[src/rtl/riscv_v_logic_alu_seq_pkg.sv]
// Shared types for the vector logical-op sequencer: op encoding, FSM states,
// element-size vector and the ALU source/result containers.
package riscv_v_logic_alu_seq_pkg;

    localparam int MAX_LMUL   = 8;
    localparam int ALU_DATA_W = 64;

    typedef enum logic [1:0] {
        LOGIC_AND    = 2'd0,
        LOGIC_OR     = 2'd1,
        LOGIC_REDAND = 2'd2,
        LOGIC_REDOR  = 2'd3
    } riscv_v_logic_op_t;

    typedef enum logic [1:0] {
        IDLE  = 2'd0,
        READ  = 2'd1,
        DRAIN = 2'd2
    } seq_state_t;

    // One-hot element size: bit0 e8, bit1 e16, bit2 e32, bit3 e64
    typedef logic [3:0] osize_vector_t;

    typedef struct packed {
        logic                  valid;
        logic [ALU_DATA_W-1:0] data;
    } riscv_v_alu_data_t;

    typedef struct packed {
        logic                  valid;
        logic [ALU_DATA_W-1:0] data;
    } riscv_v_wb_data_t;

    function automatic logic op_is_reduct(input riscv_v_logic_op_t op);
        return (op == LOGIC_REDAND) || (op == LOGIC_REDOR);
    endfunction

    function automatic logic op_is_and(input riscv_v_logic_op_t op);
        return (op == LOGIC_AND) || (op == LOGIC_REDAND);
    endfunction

endpackage

[src/rtl/riscv_v_logic_alu_seq_stage.sv]
// Read-return tracking (p0) and the S1 register that feeds the ALU, plus the
// reduction accumulator. All ALU-facing outputs come straight from registers,
// except srcb, which selects the accumulator for reduction chunks after the first.
module riscv_v_logic_alu_seq_stage
    import riscv_v_logic_alu_seq_pkg::*;
#(
    parameter int CNT_W = 4
) (
    input  logic                  clk,
    input  logic                  rst,
    input  logic                  i_rd_fire,
    input  logic [CNT_W-1:0]      i_rd_k,
    input  logic                  i_rd_last,
    input  logic                  i_is_and,
    input  logic                  i_is_or,
    input  logic                  i_is_reduct,
    input  osize_vector_t         i_osize,
    input  riscv_v_alu_data_t     i_rdata_a,
    input  riscv_v_alu_data_t     i_rdata_b,
    input  logic [ALU_DATA_W-1:0] i_acc_din,
    output logic                  o_vld_p0,
    output logic                  o_vld_p1,
    output logic [CNT_W-1:0]      o_k_p1,
    output logic                  o_last_p1,
    output logic                  o_is_and,
    output logic                  o_is_or,
    output logic                  o_is_reduct,
    output osize_vector_t         o_osize,
    output riscv_v_alu_data_t     o_srca,
    output riscv_v_alu_data_t     o_srcb
);

    logic                  r_vld_p0;
    logic [CNT_W-1:0]      r_k_p0;
    logic                  r_last_p0;
    logic                  r_vld_p1;
    logic [CNT_W-1:0]      r_k_p1;
    logic                  r_last_p1;
    logic                  r_is_and_p1;
    logic                  r_is_or_p1;
    logic                  r_is_reduct_p1;
    osize_vector_t         r_osize_p1;
    logic                  r_srca_vld_p1;
    logic                  r_srcb_vld_p1;
    logic [ALU_DATA_W-1:0] r_srca_data_p1;
    logic [ALU_DATA_W-1:0] r_srcb_data_p1;
    logic                  r_use_acc_p1;
    logic [ALU_DATA_W-1:0] r_acc;

    // Control: valid pipeline, registered ALU controls, accumulator
    always_ff @(posedge clk) begin
        if (rst) begin
            r_vld_p0       <= 1'b0;
            r_vld_p1       <= 1'b0;
            r_is_and_p1    <= 1'b0;
            r_is_or_p1     <= 1'b0;
            r_is_reduct_p1 <= 1'b0;
            r_osize_p1     <= '0;
            r_srca_vld_p1  <= 1'b0;
            r_srcb_vld_p1  <= 1'b0;
            r_use_acc_p1   <= 1'b0;
            r_acc          <= '0;
        end else begin
            // p0 -> S1: read data arrives this cycle, capture it with its chunk
            r_vld_p0       <= i_rd_fire;
            r_vld_p1       <= r_vld_p0;
            r_is_and_p1    <= r_vld_p0 & i_is_and;
            r_is_or_p1     <= r_vld_p0 & ~i_is_and & i_is_or;
            r_is_reduct_p1 <= r_vld_p0 & i_is_reduct;
            r_osize_p1     <= r_vld_p0 ? i_osize : '0;
            r_srca_vld_p1  <= r_vld_p0 & (i_is_reduct ? i_rdata_b.valid : i_rdata_a.valid);
            r_srcb_vld_p1  <= r_vld_p0 & (i_is_reduct ? i_rdata_a.valid : i_rdata_b.valid);
            r_use_acc_p1   <= r_vld_p0 & i_is_reduct & (r_k_p0 != '0);
            if (r_vld_p1) begin
                r_acc <= i_acc_din;
            end
        end
    end

    // Data: chunk index and operand capture, no reset needed
    always_ff @(posedge clk) begin
        if (i_rd_fire) begin
            r_k_p0    <= i_rd_k;
            r_last_p0 <= i_rd_last;
        end
        if (r_vld_p0) begin
            r_k_p1         <= r_k_p0;
            r_last_p1      <= r_last_p0;
            // Reductions chain vs2 chunks through srca; vs1 chunk 0 seeds srcb
            r_srca_data_p1 <= i_is_reduct ? i_rdata_b.data : i_rdata_a.data;
            r_srcb_data_p1 <= i_is_reduct ? i_rdata_a.data : i_rdata_b.data;
        end
    end

    assign o_vld_p0    = r_vld_p0;
    assign o_vld_p1    = r_vld_p1;
    assign o_k_p1      = r_k_p1;
    assign o_last_p1   = r_last_p1;
    assign o_is_and    = r_is_and_p1;
    assign o_is_or     = r_is_or_p1;
    assign o_is_reduct = r_is_reduct_p1;
    assign o_osize     = r_osize_p1;
    assign o_srca      = {r_srca_vld_p1, r_srca_data_p1};
    assign o_srcb      = r_use_acc_p1 ? {1'b1, r_acc} : {r_srcb_vld_p1, r_srcb_data_p1};

endmodule

[src/rtl/riscv_v_logic_alu_seq.sv]
// Sequencer for vector logical ops over a register group: accepts one
// instruction, reads one chunk per cycle from the VRF, drives the ALU from the
// S1 stage and writes results back (one scalar write for reductions).
module riscv_v_logic_alu_seq
    import riscv_v_logic_alu_seq_pkg::*;
#(
    parameter int MAX_CHUNKS = 8,
    parameter int REG_ADDR_W = 5
) (
    input  logic                          clk,
    input  logic                          rst,
    input  logic                          req_valid,
    output logic                          req_ready,
    input  riscv_v_logic_op_t             req_op,
    input  osize_vector_t                 req_osize_vector,
    input  logic [REG_ADDR_W-1:0]         req_vs1,
    input  logic [REG_ADDR_W-1:0]         req_vs2,
    input  logic [REG_ADDR_W-1:0]         req_vd,
    input  logic [$clog2(MAX_CHUNKS):0]   req_nchunks,
    output logic                          rf_rd_en,
    output logic [REG_ADDR_W-1:0]         rf_rd_addr_a,
    output logic [REG_ADDR_W-1:0]         rf_rd_addr_b,
    input  riscv_v_alu_data_t             rf_rdata_a,
    input  riscv_v_alu_data_t             rf_rdata_b,
    output logic                          alu_is_and,
    output logic                          alu_is_or,
    output logic                          alu_is_reduct,
    output osize_vector_t                 alu_osize_vector,
    output riscv_v_alu_data_t             alu_srca,
    output riscv_v_alu_data_t             alu_srcb,
    input  riscv_v_wb_data_t              alu_result,
    output logic                          wb_valid,
    output logic [REG_ADDR_W-1:0]         wb_addr,
    output riscv_v_wb_data_t              wb_data,
    output logic                          busy
);

    localparam int CNT_W = $clog2(MAX_CHUNKS) + 1;

    seq_state_t            r_state;
    logic [CNT_W-1:0]      r_k;
    logic [CNT_W-1:0]      r_n;
    riscv_v_logic_op_t     r_op;
    osize_vector_t         r_osize;
    logic [REG_ADDR_W-1:0] r_vs1;
    logic [REG_ADDR_W-1:0] r_vs2;
    logic [REG_ADDR_W-1:0] r_vd;

    logic                  w_accept;
    logic                  w_last_rd;
    logic [CNT_W-1:0]      w_n_eff;
    logic                  w_vld_p0;
    logic                  w_vld_p1;
    logic [CNT_W-1:0]      w_k_p1;
    logic                  w_last_p1;

    assign w_accept  = req_valid && (r_state == IDLE);
    assign w_last_rd = (r_k == (r_n - CNT_W'(1)));

    // Chunk count normalisation: 0 runs as one chunk, oversize clamps to MAX_CHUNKS
    always_comb begin
        w_n_eff = req_nchunks;
        if (req_nchunks == '0) begin
            w_n_eff = CNT_W'(1);
        end else if (req_nchunks > CNT_W'(MAX_CHUNKS)) begin
            w_n_eff = CNT_W'(MAX_CHUNKS);
        end
    end

    // Sequencer FSM and chunk counter
    always_ff @(posedge clk) begin
        if (rst) begin
            r_state <= IDLE;
            r_k     <= '0;
        end else begin
            case (r_state)
                IDLE: begin
                    r_k <= '0;
                    if (w_accept) begin
                        r_state <= READ;
                    end
                end
                READ: begin
                    if (w_last_rd) begin
                        r_state <= DRAIN;
                    end else begin
                        r_k <= r_k + CNT_W'(1);
                    end
                end
                DRAIN: begin
                    if (!w_vld_p0) begin
                        r_state <= IDLE;
                    end
                end
                default: r_state <= IDLE;
            endcase
        end
    end

    // Instruction fields latched at accept; later request changes are ignored
    always_ff @(posedge clk) begin
        if (w_accept) begin
            r_op    <= req_op;
            r_osize <= req_osize_vector;
            r_vs1   <= req_vs1;
            r_vs2   <= req_vs2;
            r_vd    <= req_vd;
            r_n     <= w_n_eff;
        end
    end

    assign req_ready    = (r_state == IDLE);
    assign busy         = (r_state != IDLE);
    assign rf_rd_en     = (r_state == READ);
    assign rf_rd_addr_a = r_vs1 + REG_ADDR_W'(r_k);
    assign rf_rd_addr_b = r_vs2 + REG_ADDR_W'(r_k);

    riscv_v_logic_alu_seq_stage #(
        .CNT_W (CNT_W)
    ) u_stage (
        .clk         (clk),
        .rst         (rst),
        .i_rd_fire   (rf_rd_en),
        .i_rd_k      (r_k),
        .i_rd_last   (w_last_rd),
        .i_is_and    (op_is_and(r_op)),
        .i_is_or     (!op_is_and(r_op)),
        .i_is_reduct (op_is_reduct(r_op)),
        .i_osize     (r_osize),
        .i_rdata_a   (rf_rdata_a),
        .i_rdata_b   (rf_rdata_b),
        .i_acc_din   (alu_result.data),
        .o_vld_p0    (w_vld_p0),
        .o_vld_p1    (w_vld_p1),
        .o_k_p1      (w_k_p1),
        .o_last_p1   (w_last_p1),
        .o_is_and    (alu_is_and),
        .o_is_or     (alu_is_or),
        .o_is_reduct (alu_is_reduct),
        .o_osize     (alu_osize_vector),
        .o_srca      (alu_srca),
        .o_srcb      (alu_srcb)
    );

    assign wb_valid = w_vld_p1 && (!alu_is_reduct || w_last_p1);
    assign wb_addr  = alu_is_reduct ? r_vd : (r_vd + REG_ADDR_W'(w_k_p1));
    assign wb_data  = alu_result;

endmodule

[config.mk]
export PLATFORM = ihp-sg13g2
export DESIGN_NAME = riscv_v_logic_alu_seq
export DESIGN_NICKNAME = d
export VERILOG_FILES = /design/src/rtl/riscv_v_logic_alu_seq_pkg.sv /design/src/rtl/riscv_v_logic_alu_seq_stage.sv /design/src/rtl/riscv_v_logic_alu_seq.sv
export SDC_FILE = /design/constraint.sdc
export NUM_CORES = 1
export LEC_CHECK = 0
export ABC_AREA = 1
export BUFFER_PORTS_ARGS = -buffer_cell sg13g2_buf_2
export CORE_MARGIN = 25
export CORE_UTILIZATION = 54
export DETAILED_ROUTE_END_ITERATION = 8
export PLACE_DENSITY_LB_ADDON = 0.3
export SLEW_MARGIN = 25
export SYNTH_ARGS = -nofsm -noshare
export SYNTH_HDL_FRONTEND = slang
export SYNTH_HIERARCHICAL = 1
export SYNTH_SLANG_ARGS = --single-unit
[constraint.sdc]
create_clock -name clk -period 1.2 [get_ports clk]
set_input_delay 0 -clock clk [delete_from_list [all_inputs] [get_ports clk]]
set_output_delay 0 -clock clk [all_outputs]
set_load 0.02 [all_outputs]
==> results.md, run 1 <==
- Die Area: about 74,000 sq um
- Final Hold Vio Count: 0
- Routed via count: 13,730
- Mapped Cells: 1,632
- Core area: 48,510 sq um
- Pins over their fanout limit: 0
- Highest routing layer actually used: Metal5
- Die height: 271.8 um
- Pre-antenna DRT Iters: 5
- CP Capture Type: primary output
- FF-to-FF setup slack: 0.06 ns
- Worst reg2reg path endpoint: u_stage/r_srcb_data_p1[59]
- N_diodes: 0
- Synth Register Bits: 245
- Max-Cap Viols: 0
- Slew @ Worst Pin: roughly 0.22 ns
- Worst reg2reg path depth: 7
- Most used cell, CP: nand2_2
- Gpl congestion: approximately 0.63
- Die W: around 270 um
- Skew final: between 0.008 and 0.009 ns
- Crit path DAT: 1.28 ns
- Critical path class: reg2out
- Yosys warns: 4
- Buf/Inv on CP: 1
- Fin nets: 2,825
- Crit path launch type: register
- Hold_ws: ~0.000016 ns
- Number of global-route vias before repair: 13,820
- Root buffer cell: buf_8
- Post-synthesis sequential area ratio: 45.18%
- Pin count of the biggest net entering global routing: 9
- HP Class: in2out
- Fmax: 784.2 MHz
- Hold path endpoint: wb_data[64]
- Initial Util: 54.76%
- P_leak: 1.073 uW
- Max clock buf depth: 3
- Share of cells above drive strength 1: a little over a third
- N_taps: 0
- Worst Hold Depth: 0
- Required time worst endpoint: between 1 and 1.5 ns
- Mean Syn Cell Area: 16.28 sq um
- Mapped cell area: 26,570 sq um
- Pwr Density: 774.4 nW/um^2
- Status: finished, violations left
- Largest stage delay, worst path: ~0.19 ns
- Reg2reg start: u_stage/o_vld_p0
- Slew Limit Fails: 0
- Initial DRC count: 896
- Fin crit share: 106.3%
- Initial antenna violation count: 0
- Hold_sp: alu_result[64]
- Final core occ: between 70% and 80%
- Metal3 WL: about 29 mm
- Num ports: around 440
- Total power: about 29,000 uW
- Post-route insts no fill: roughly 2,600
- Minimum clock period after layout: 1.275 ns
- Violated checks: negative setup slack
- Post-synth cell types: 29
- Vias/cell: 5.278
- Slowest-stage cell, CP: dfrbpq_2
- First-pass GRT wire length: 104.9 mm
- Residual DRC count: 0
- Max VDD drop: 22.36 mV
- Setup WS post-layout: -0.07520 ns
- Detail Route Antenna Nets: 0
- P&R area growth vs syn: 38.94%
- IO Port Bufs: 441
- Slew HR: 91.30%
- Final Setup Violations: 4
- Num rows: 58
- # H-tree levels: 3
- TritonCTS clock tree: done
- CP delay by family, top: simple AND/OR/NAND/NOR gates
- Clk Latency, worst-skew pair: about 0.29 ns
- Metal4 routed WL: 3.795 mm
- Metal2 wire length: 39.51 mm
- CP Max Fanout: 2
- Routed WL: about 73 mm
- Routed WL per cell: 27.90 um
- Post-synth top flop: dfrbpq_1
- CTS Sinks: 245
- GRT Residual Overflow: 0
- Number of placed cells counting well taps: 2,315
- RSZ-0062 raised after global routing: true
- TritonCTS buffer count: 40
- CP cell instances: xor2_1 > nand2b_2 > nand2_2 > nand2_2 > nand2_2 > nand2_2 > nand2_2 > nand2_1 > nand2_1 > nand2_2 > buf_8
- Post-DP HPWL: 51.54 mm
- GR Util All Layers: 12.42%
- CTS clk-pin slew, worst paths: 0.03 ns
-- cells in the final DEF, fill, tap and decap left out, drive strengths merged --
| master | netlist | final |
|---|---|---|
| nand4 | 2 | 2 |
| a21oi | 75 | 75 |
| nand3b | 1 | 1 |
| dlygate4sd3 | 0 | 226 |
| nand2 | 434 | 434 |
| inv | 86 | 86 |
| or2 | 1 | 1 |
| nor3 | 5 | 5 |
| xor2 | 16 | 16 |
| nand3 | 7 | 7 |
| tiehi | 2 | 245 |
| o21ai | 71 | 71 |
| buf | 161 | 662 |
| mux2 | 93 | 93 |
| nor2b | 138 | 138 |
| nor2 | 156 | 156 |
| dfrbpq | 245 | 245 |
| xnor2 | 9 | 9 |
| nand2b | 130 | 130 |
-- cell families after synthesis --
| group | share of synthesized area [%] |
|---|---|
| DFF | 45.18 |
| xor gates and xnor gates | 1.366 |
| other | 0.05464 |
| and+or+nand+nor | 30.36 |
| buffers and inverters | 11.62 |
| AOI/OAI and AO/OA | 5.068 |
| muxes | 6.352 |
-- worst max path at each step --
stage	startpoint	end	slack, ns	cells past startpoint
finish	r_vd[1]	wb_addr[4]	-0.08	11
global route	r_vd[1]	wb_addr[4]	-0.16	11
CTS	r_k[1]	rf_rd_addr_b[4]	-0.04	8
detailed placement	r_k[1]	r_k[1]	0.15	9
global placement	r_k[1]	r_k[1]	0.19	9
floorplan	r_state[0]	u_stage/r_k_p0[0]	0.22	4
-- routing by layer --
metal   vias to the layer above  global-route usage (%)
Metal4                        4                  0.9144
Metal5                        -                       0
Metal3                      518                   17.83
Metal2                     6314                   32.59
Metal1                     6898                       -
-- timing repair --
action,CTS,global route
endpoints found under the setup margin,39,33
setup buffers,8,12
pin swaps,6,11
hold endpoints to repair,221,0
gates resized for setup,18,22
hold buffers,226,0
gates cloned,0,0
-- layout make-up --
cell class                 count  area, sq um
clock buffer                  42         1687
sequential                   245        12020
tie                          245         1778
timing repair buffer         846         9408
inverter                      86        486.3
fill                        1988        11600
multi-input combinational   1138        11530
-- worst register-to-register path, delay by kind of cell (launching register included) --
kind	cells	stage delay, ns
and+or+nand+nor	2	0.12
DFF	1	0.20
buffers and inverters	5	0.71
-- report_power, final --
group	internal (uW)	switching [uW]	total [uW]
Sequential	13400	744	14200
Clock	4480	2460	6940
Combinational	3420	4060	7480
-- state kept, by name, indices dropped and copies added (netlist names), 2 cells and up --
name	flops
r_state	2
r_vs2	5
r_k	4
u_stage/r_acc	64
r_osize	4
r_n	4
r_vd	5
u_stage/r_srca_data_p1	64
u_stage/r_k_p0	4
u_stage/r_srcb_data_p1	64
r_vs1	5
u_stage/o_k_p1	4
u_stage/o_osize	4
r_op	2
-- synthesized netlist by cell type, types with 4 or more instances --
cell	instances	area (sq um)
a21oi_1	71	644.1
a21oi_2	4	58.06
buf_1	67	486.3
buf_16	13	589.7
buf_2	11	99.79
buf_4	25	362.9
buf_8	45	1061
dfrbpq_1	245	12000
inv_1	82	446.3
mux2_1	93	1687
nand2_1	271	1967
nand2_2	163	1774
nand2b_1	130	1179
nand3_1	7	63.50
nor2_1	74	537.1
nor2_2	82	892.7
nor2b_1	58	526.2
nor2b_2	80	1016
o21ai_1	71	644.1
xnor2_1	9	130.6
xor2_1	16	232.2
-- metrics by stage --
step / setup TNS, ns / worst slack (ns) / instance area [sq um]
2_1_floorplan: 0 / 0.2155 / 28330
3_3_place_gp: 0 / 0.1861 / 31230
3_5_place_dp: 0 / 0.1495 / 31240
4_1_cts: -0.05021 / -0.03710 / 36740
5_1_grt: -0.5842 / -0.1565 / 36910
6_report: -0.1223 / -0.07520 / 36910
Note: power is estimated with default switching activity, not from simulation.
==> run 2: changes to the inputs <==
--- a/config.mk
+++ b/config.mk
@@ -11,6 +11,7 @@
 export CORE_UTILIZATION = 54
 export DETAILED_ROUTE_END_ITERATION = 8
 export PLACE_DENSITY_LB_ADDON = 0.3
+export SETUP_SLACK_MARGIN = 0.3
 export SLEW_MARGIN = 25
 export SYNTH_ARGS = -nofsm -noshare
 export SYNTH_HDL_FRONTEND = slang
==> results.md, run 2 (synthesized netlist as in run 1, its figures left out) <==
- Status: finished, violations left
- Violated checks: negative setup slack
- Detail Route Antenna Nets: 0
- Largest registers: u_stage/r_acc: 64 flops, u_stage/r_srca_data_p1: 64 flops, u_stage/r_srcb_data_p1: 64 flops
- Post-route insts no fill: 2,622
- Slew @ Worst Pin: 0.2087 ns
- Slew Limit Fails: 0
- GRT Residual Overflow: 0
- Skew final: 0.008867 ns
- P_leak: between 1 and 1.5 uW
- Clk Latency, worst-skew pair: 0.29 ns
- P&R area growth vs syn: 49.02%
- Initial Util: 54.76%
- Final Setup Violations: 8
- N_taps: 0
- CTS Sinks: 245
- Most frequent cells in the layout: buf_2, tiehi, nand2_1, dfrbpq_1, dlygate4sd3_1
- Max VDD drop: ~22 mV
- Number of placed cells counting well taps: 2,321
- Worst reg2reg path depth: 11
- Hold_sp: alu_result[64]
- FF-to-FF setup slack: -0.02 ns
- Fmax: 759.8 MHz
- Initial DRC count: between 1,000 and 1,500
- GR Util All Layers: between 10% and 20%
- TritonCTS clock tree: done
- CP Capture Type: primary output
- Critical path class: reg2out
- CTS clk-pin slew, worst paths: 0.03 ns
- Hold path endpoint: wb_data[64]
- CP Max Fanout: 2
- Minimum clock period after layout: 1.316 ns
- Residual DRC count: 0
- Fin crit share: 109.7%
- Crit path DAT: 1.32 ns
- Share of cells above drive strength 1: between 30% and 40%
- N_diodes: 0
- Routed WL: 81.97 mm
- Slew HR: 91.68%
- Root buffer cell: buf_8
- Vias/cell: about 5.6
- Reg2reg start: r_k[1]
- Routed via count: ~15,000
- IO Port Bufs: 441
- Worst reg2reg path endpoint: r_k[1]
- Final Hold Vio Count: 0
- TritonCTS buffer count: 40
- Die Area: 73,880 sq um
- Pin count of the biggest net entering global routing: 9
- Number of global-route vias before repair: 14,290
- Die height: 271.8 um
- Max-Cap Viols: 0
- Pwr Density: a little under 800 nW/um^2
- First-pass GRT wire length: around 110 mm
- Fin Setup TNS: -0.4081 ns
- # H-tree levels: 3
- Fin nets: 2,845
- RSZ-0062 raised after global routing: true
- Pre-antenna DRT Iters: 5
- Num ports: 444
- Routed WL per cell: 31.26 um
- Worst Hold Depth: 0
- Post-DP HPWL: approximately 52 mm
- Initial antenna violation count: 0
- Core area: 48,510 sq um
- Most common cell after layout, fill and taps aside: buf_2
- Pins over their fanout limit: 0
- Num rows: between 50 and 60
- Required time worst endpoint: 1.20 ns
- HP Class: in2out
- Die W: 271.8 um
- Crit path launch type: register
- # fillers: between 1,500 and 2,000
- Setup WS post-layout: -0.1161 ns
- Gpl congestion: 0.6326
- Total power: 30,620 uW
- Max clock buf depth: 3
-- run 2: cell count changes in the layout (fill, tap and decap cells not counted), sizes merged --
cell,change
buf,+25
dlygate4sd3,-5
-- run 2: per-stage QoR --
| stage | setup slack (ns) | hold WS, ns | util, % | cell area (sq um) |
|---|---|---|---|---|
| floorplan | 0.2964 | 0.05272 | - | 28340 |
| global placement | 0.1994 | 0.00008338 | 64.39 | 31240 |
| detailed placement | 0.1686 | 0.00008338 | 64.43 | 31260 |
| CTS | -0.01376 | 0.00008338 | 79.12 | 38380 |
| global route | -0.2062 | 0.0002452 | 81.61 | 39590 |
| finish | -0.1161 | 0.00001641 | 81.61 | 39590 |
-- run 2: worst max path at each step --
stage,from,to,slack (ns),depth (start not counted)
finish,u_stage/o_k_p1[1],wb_addr[4],-0.12,10
global route,r_vd[2],wb_addr[4],-0.21,8
CTS,r_k[1],rf_rd_addr_b[4],-0.01,9
detailed placement,r_k[1],rf_rd_addr_b[4],0.17,9
global placement,r_k[1],rf_rd_addr_a[4],0.20,9
floorplan,r_k[3],r_k[1],0.30,10
-- run 2: per-layer routing --
layer	routed length, um	global-route usage, %	up-vias
Metal1	-	-	6949
Metal2	43730	35.02	6927
Metal3	31900	18.82	758
Metal4	6292	1.483	9
Metal5	50	0	-
-- run 2: worst max-delay path, cell delays in order (launching register included) --
cell      delay, ns
dfrbpq_2       0.19
xor2_1         0.12
nand2b_1       0.14
nand2_2        0.07
nand2_2        0.06
nand2_2        0.05
nand2_2        0.05
nand2_2        0.06
nand3b_1       0.13
nand2_2        0.07
buf_8          0.08
-- run 2: area by class of cell --
type / count / area (sq um) / share of cell area, %
multi-input combinational: 1138 / 11650 / 29.42
timing repair buffer: 866 / 11950 / 30.19
tie: 245 / 1778 / 4.491
inverter: 86 / 499.0 / 1.260
sequential: 245 / 12030 / 30.38
clock buffer: 42 / 1687 / 4.262
-- run 2: timing repair --
item	CTS	global route
setup buffers	23	15
gates resized for setup	204	170
pin swaps	7	26
setup endpoints to repair	226	289
hold buffers	221	1
hold endpoints to repair	222	2
-- run 2: report_power, final --
group          internal, uW  switching (uW)
Combinational          4880            4540
Clock                  4480            2530
Sequential            13400             764
==> run 3: changes to the inputs <==
--- a/config.mk
+++ b/config.mk
@@ -10,7 +10,7 @@
 export CORE_MARGIN = 25
 export CORE_UTILIZATION = 54
 export DETAILED_ROUTE_END_ITERATION = 8
-export PLACE_DENSITY_LB_ADDON = 0.3
+export PLACE_DENSITY = 0.9
 export SETUP_SLACK_MARGIN = 0.3
 export SLEW_MARGIN = 25
 export SYNTH_ARGS = -nofsm -noshare
==> results.md, run 3 (synthesized netlist as in run 1, its figures left out) <==
- Initial antenna violation count: 0
- Violated checks: negative setup slack
- Fmax: a little over 700 MHz
- Gate power share: 33.1%
- TritonCTS buffer count: 40
- Critical path class: reg2reg
- Setup WS post-layout: -0.1871 ns
- Max clock buf depth: 3
- Post-DP HPWL: 53.48 mm
- GRT Residual Overflow: 0
- HP Class: in2out
- Gpl congestion: 0.6380
- CTS clk-pin slew, worst paths: 0.03 ns
- Detail Route Antenna Nets: 0
- Routed WL: 108.6 mm
- Die W: around 270 um
- Pre-antenna DRT Iters: 5
- Crit path DAT: about 1.6 ns
- Crit path launch type: register
- Clock power frac: 22.3%
- Slowest-stage cell, CP: dfrbpq_2
- Post-route insts no fill: 2,658
- Num ports: 444
- P_leak: between 1 and 1.5 uW
- Slew HR: 91.27%
- Most common cell after layout, fill and taps aside: buf_2
- CP Max Fanout: 5
- Max-Cap Viols: 0
- Buf/Inv on CP: 2
- Max VDD drop: between 20 and 30 mV
- Num rows: slightly below 60
- Required time worst endpoint: 1.37 ns
- Die height: around 270 um
- Internal Power: 23,290 uW
- N_taps: 0
- Sw Pwr: 9017 uW
- CP cell instances: buf_8 > buf_16 > xnor2_1 > nor2_2 > nor2_2 > nor2_2 > nand3_1 > nand2_2 > nand3_1 > nand2_1
- Residual DRC count: 0
- Core area: 48,510 sq um
- Vias/cell: 6.458
- Initial DRC count: between 2,000 and 2,500
- Largest registers: u_stage/r_acc: 64 flops, u_stage/r_srca_data_p1: 64 flops, u_stage/r_srcb_data_p1: 64 flops
- CP delay by family, top: simple AND/OR/NAND/NOR gates
- Slew @ Worst Pin: between 0.2 and 0.25 ns
- Most used cell, CP: nor2_2
- TritonCTS clock tree: done
- Largest stage delay, worst path: 0.23 ns
- Routed WL per cell: between 40 and 50 um
- Skew final: 0.01496 ns
- RSZ-0062 raised after global routing: true
- Status: finished, violations left
- Number of placed cells counting well taps: 2,332
- Routed via count: 17,170
- N_diodes: 0
- # H-tree levels: 3
- Minimum clock period after layout: 1.387 ns
- Pins over their fanout limit: 0
- Fin Setup TNS: -2.121 ns
- Final Setup Violations: 17
- Pwr Density: 783.8 nW/um^2
- Fin crit share: 115.6%
- CTS Sinks: 245
- First-pass GRT wire length: 132.2 mm
- Switching Fraction: 27.91%
- Final Hold Vio Count: 0
- Fin nets: 2,881
- Most frequent cells in the layout: buf_2, tiehi, nand2_1, dfrbpq_1, dlygate4sd3_1
- P&R area growth vs syn: 55.14%
- IO Port Bufs: 441
- Initial Util: 54.76%
- Die Area: 73,880 sq um
- CP Capture Type: register
- Clk Latency, worst-skew pair: 0.30 ns
- Number of global-route vias before repair: between 15,000 and 20,000
- Pin count of the biggest net entering global routing: 9
- Root buffer cell: buf_8
- Slew Limit Fails: 0
- Share of cells above drive strength 1: 42.17%
- Power share of the sequential group: 44.6%
- GR Util All Layers: 16.09%
-- run 3: path summary, 6_finish.rpt --
| kind | start | end | slack [ns] | cells past startpoint |
|---|---|---|---|---|
| hold reg to reg | u_stage/r_srcb_data_p1[42] | u_stage/r_srcb_data_p1[42] | 0.30 | 2 |
| hold / removal | alu_result[64] | wb_data[64] | 0.00002 | 0 |
| setup reg to reg | r_k[1] | r_k[3] | -0.19 | 10 |
| setup / recovery | r_k[1] | r_k[3] | -0.19 | 10 |
-- run 3: stage by stage --
step                util [%]  setup WS (ns)  power [uW]  cell area (sq um)  hold WS [ns]
finish                 84.96        -0.1871       32300              41220    0.00001749
global route           84.96        -0.2852       33090              41220     0.0001494
CTS                    80.30       -0.01562       29770              38960    0.00007988
detailed placement     64.62         0.1166       20930              31350    0.00007988
global placement       64.59         0.2016       20660              31330    0.00007988
floorplan                  -         0.2964       18640              28340       0.05272
-- run 3: layer usage --
metal / wire [um] / GRT usage, %
Metal2: 50360 / 42.53
Metal4: 18820 / 3.552
Metal5: 71 / 0
Metal3: 39380 / 20.99
-- run 3: power groups by stage --
stage	logic, uW	clock network, uW	registers (uW)
global placement	6540	0	14100
CTS	8660	6980	14100
detailed placement	6740	0	14200
global route	11100	7460	14500
finish	10700	7190	14400
floorplan	4290	0	14400
-- run 3: cell type report --
| cell class | instances | area, sq um |
|---|---|---|
| sequential | 245 | 12030 |
| tie | 245 | 1778 |
| inverter | 86 | 499.0 |
| clock buffer | 42 | 1687 |
| timing repair buffer | 902 | 13360 |
| fill | 1233 | 7298 |
| multi-input combinational | 1138 | 11860 |
-- run 3: timing repair --
item	in CTS	in global routing
gates resized for setup	238	288
endpoints found under the hold margin	221	1
setup buffers	30	31
hold buffers	222	1
setup endpoints to repair	224	283
pin swaps	11	46
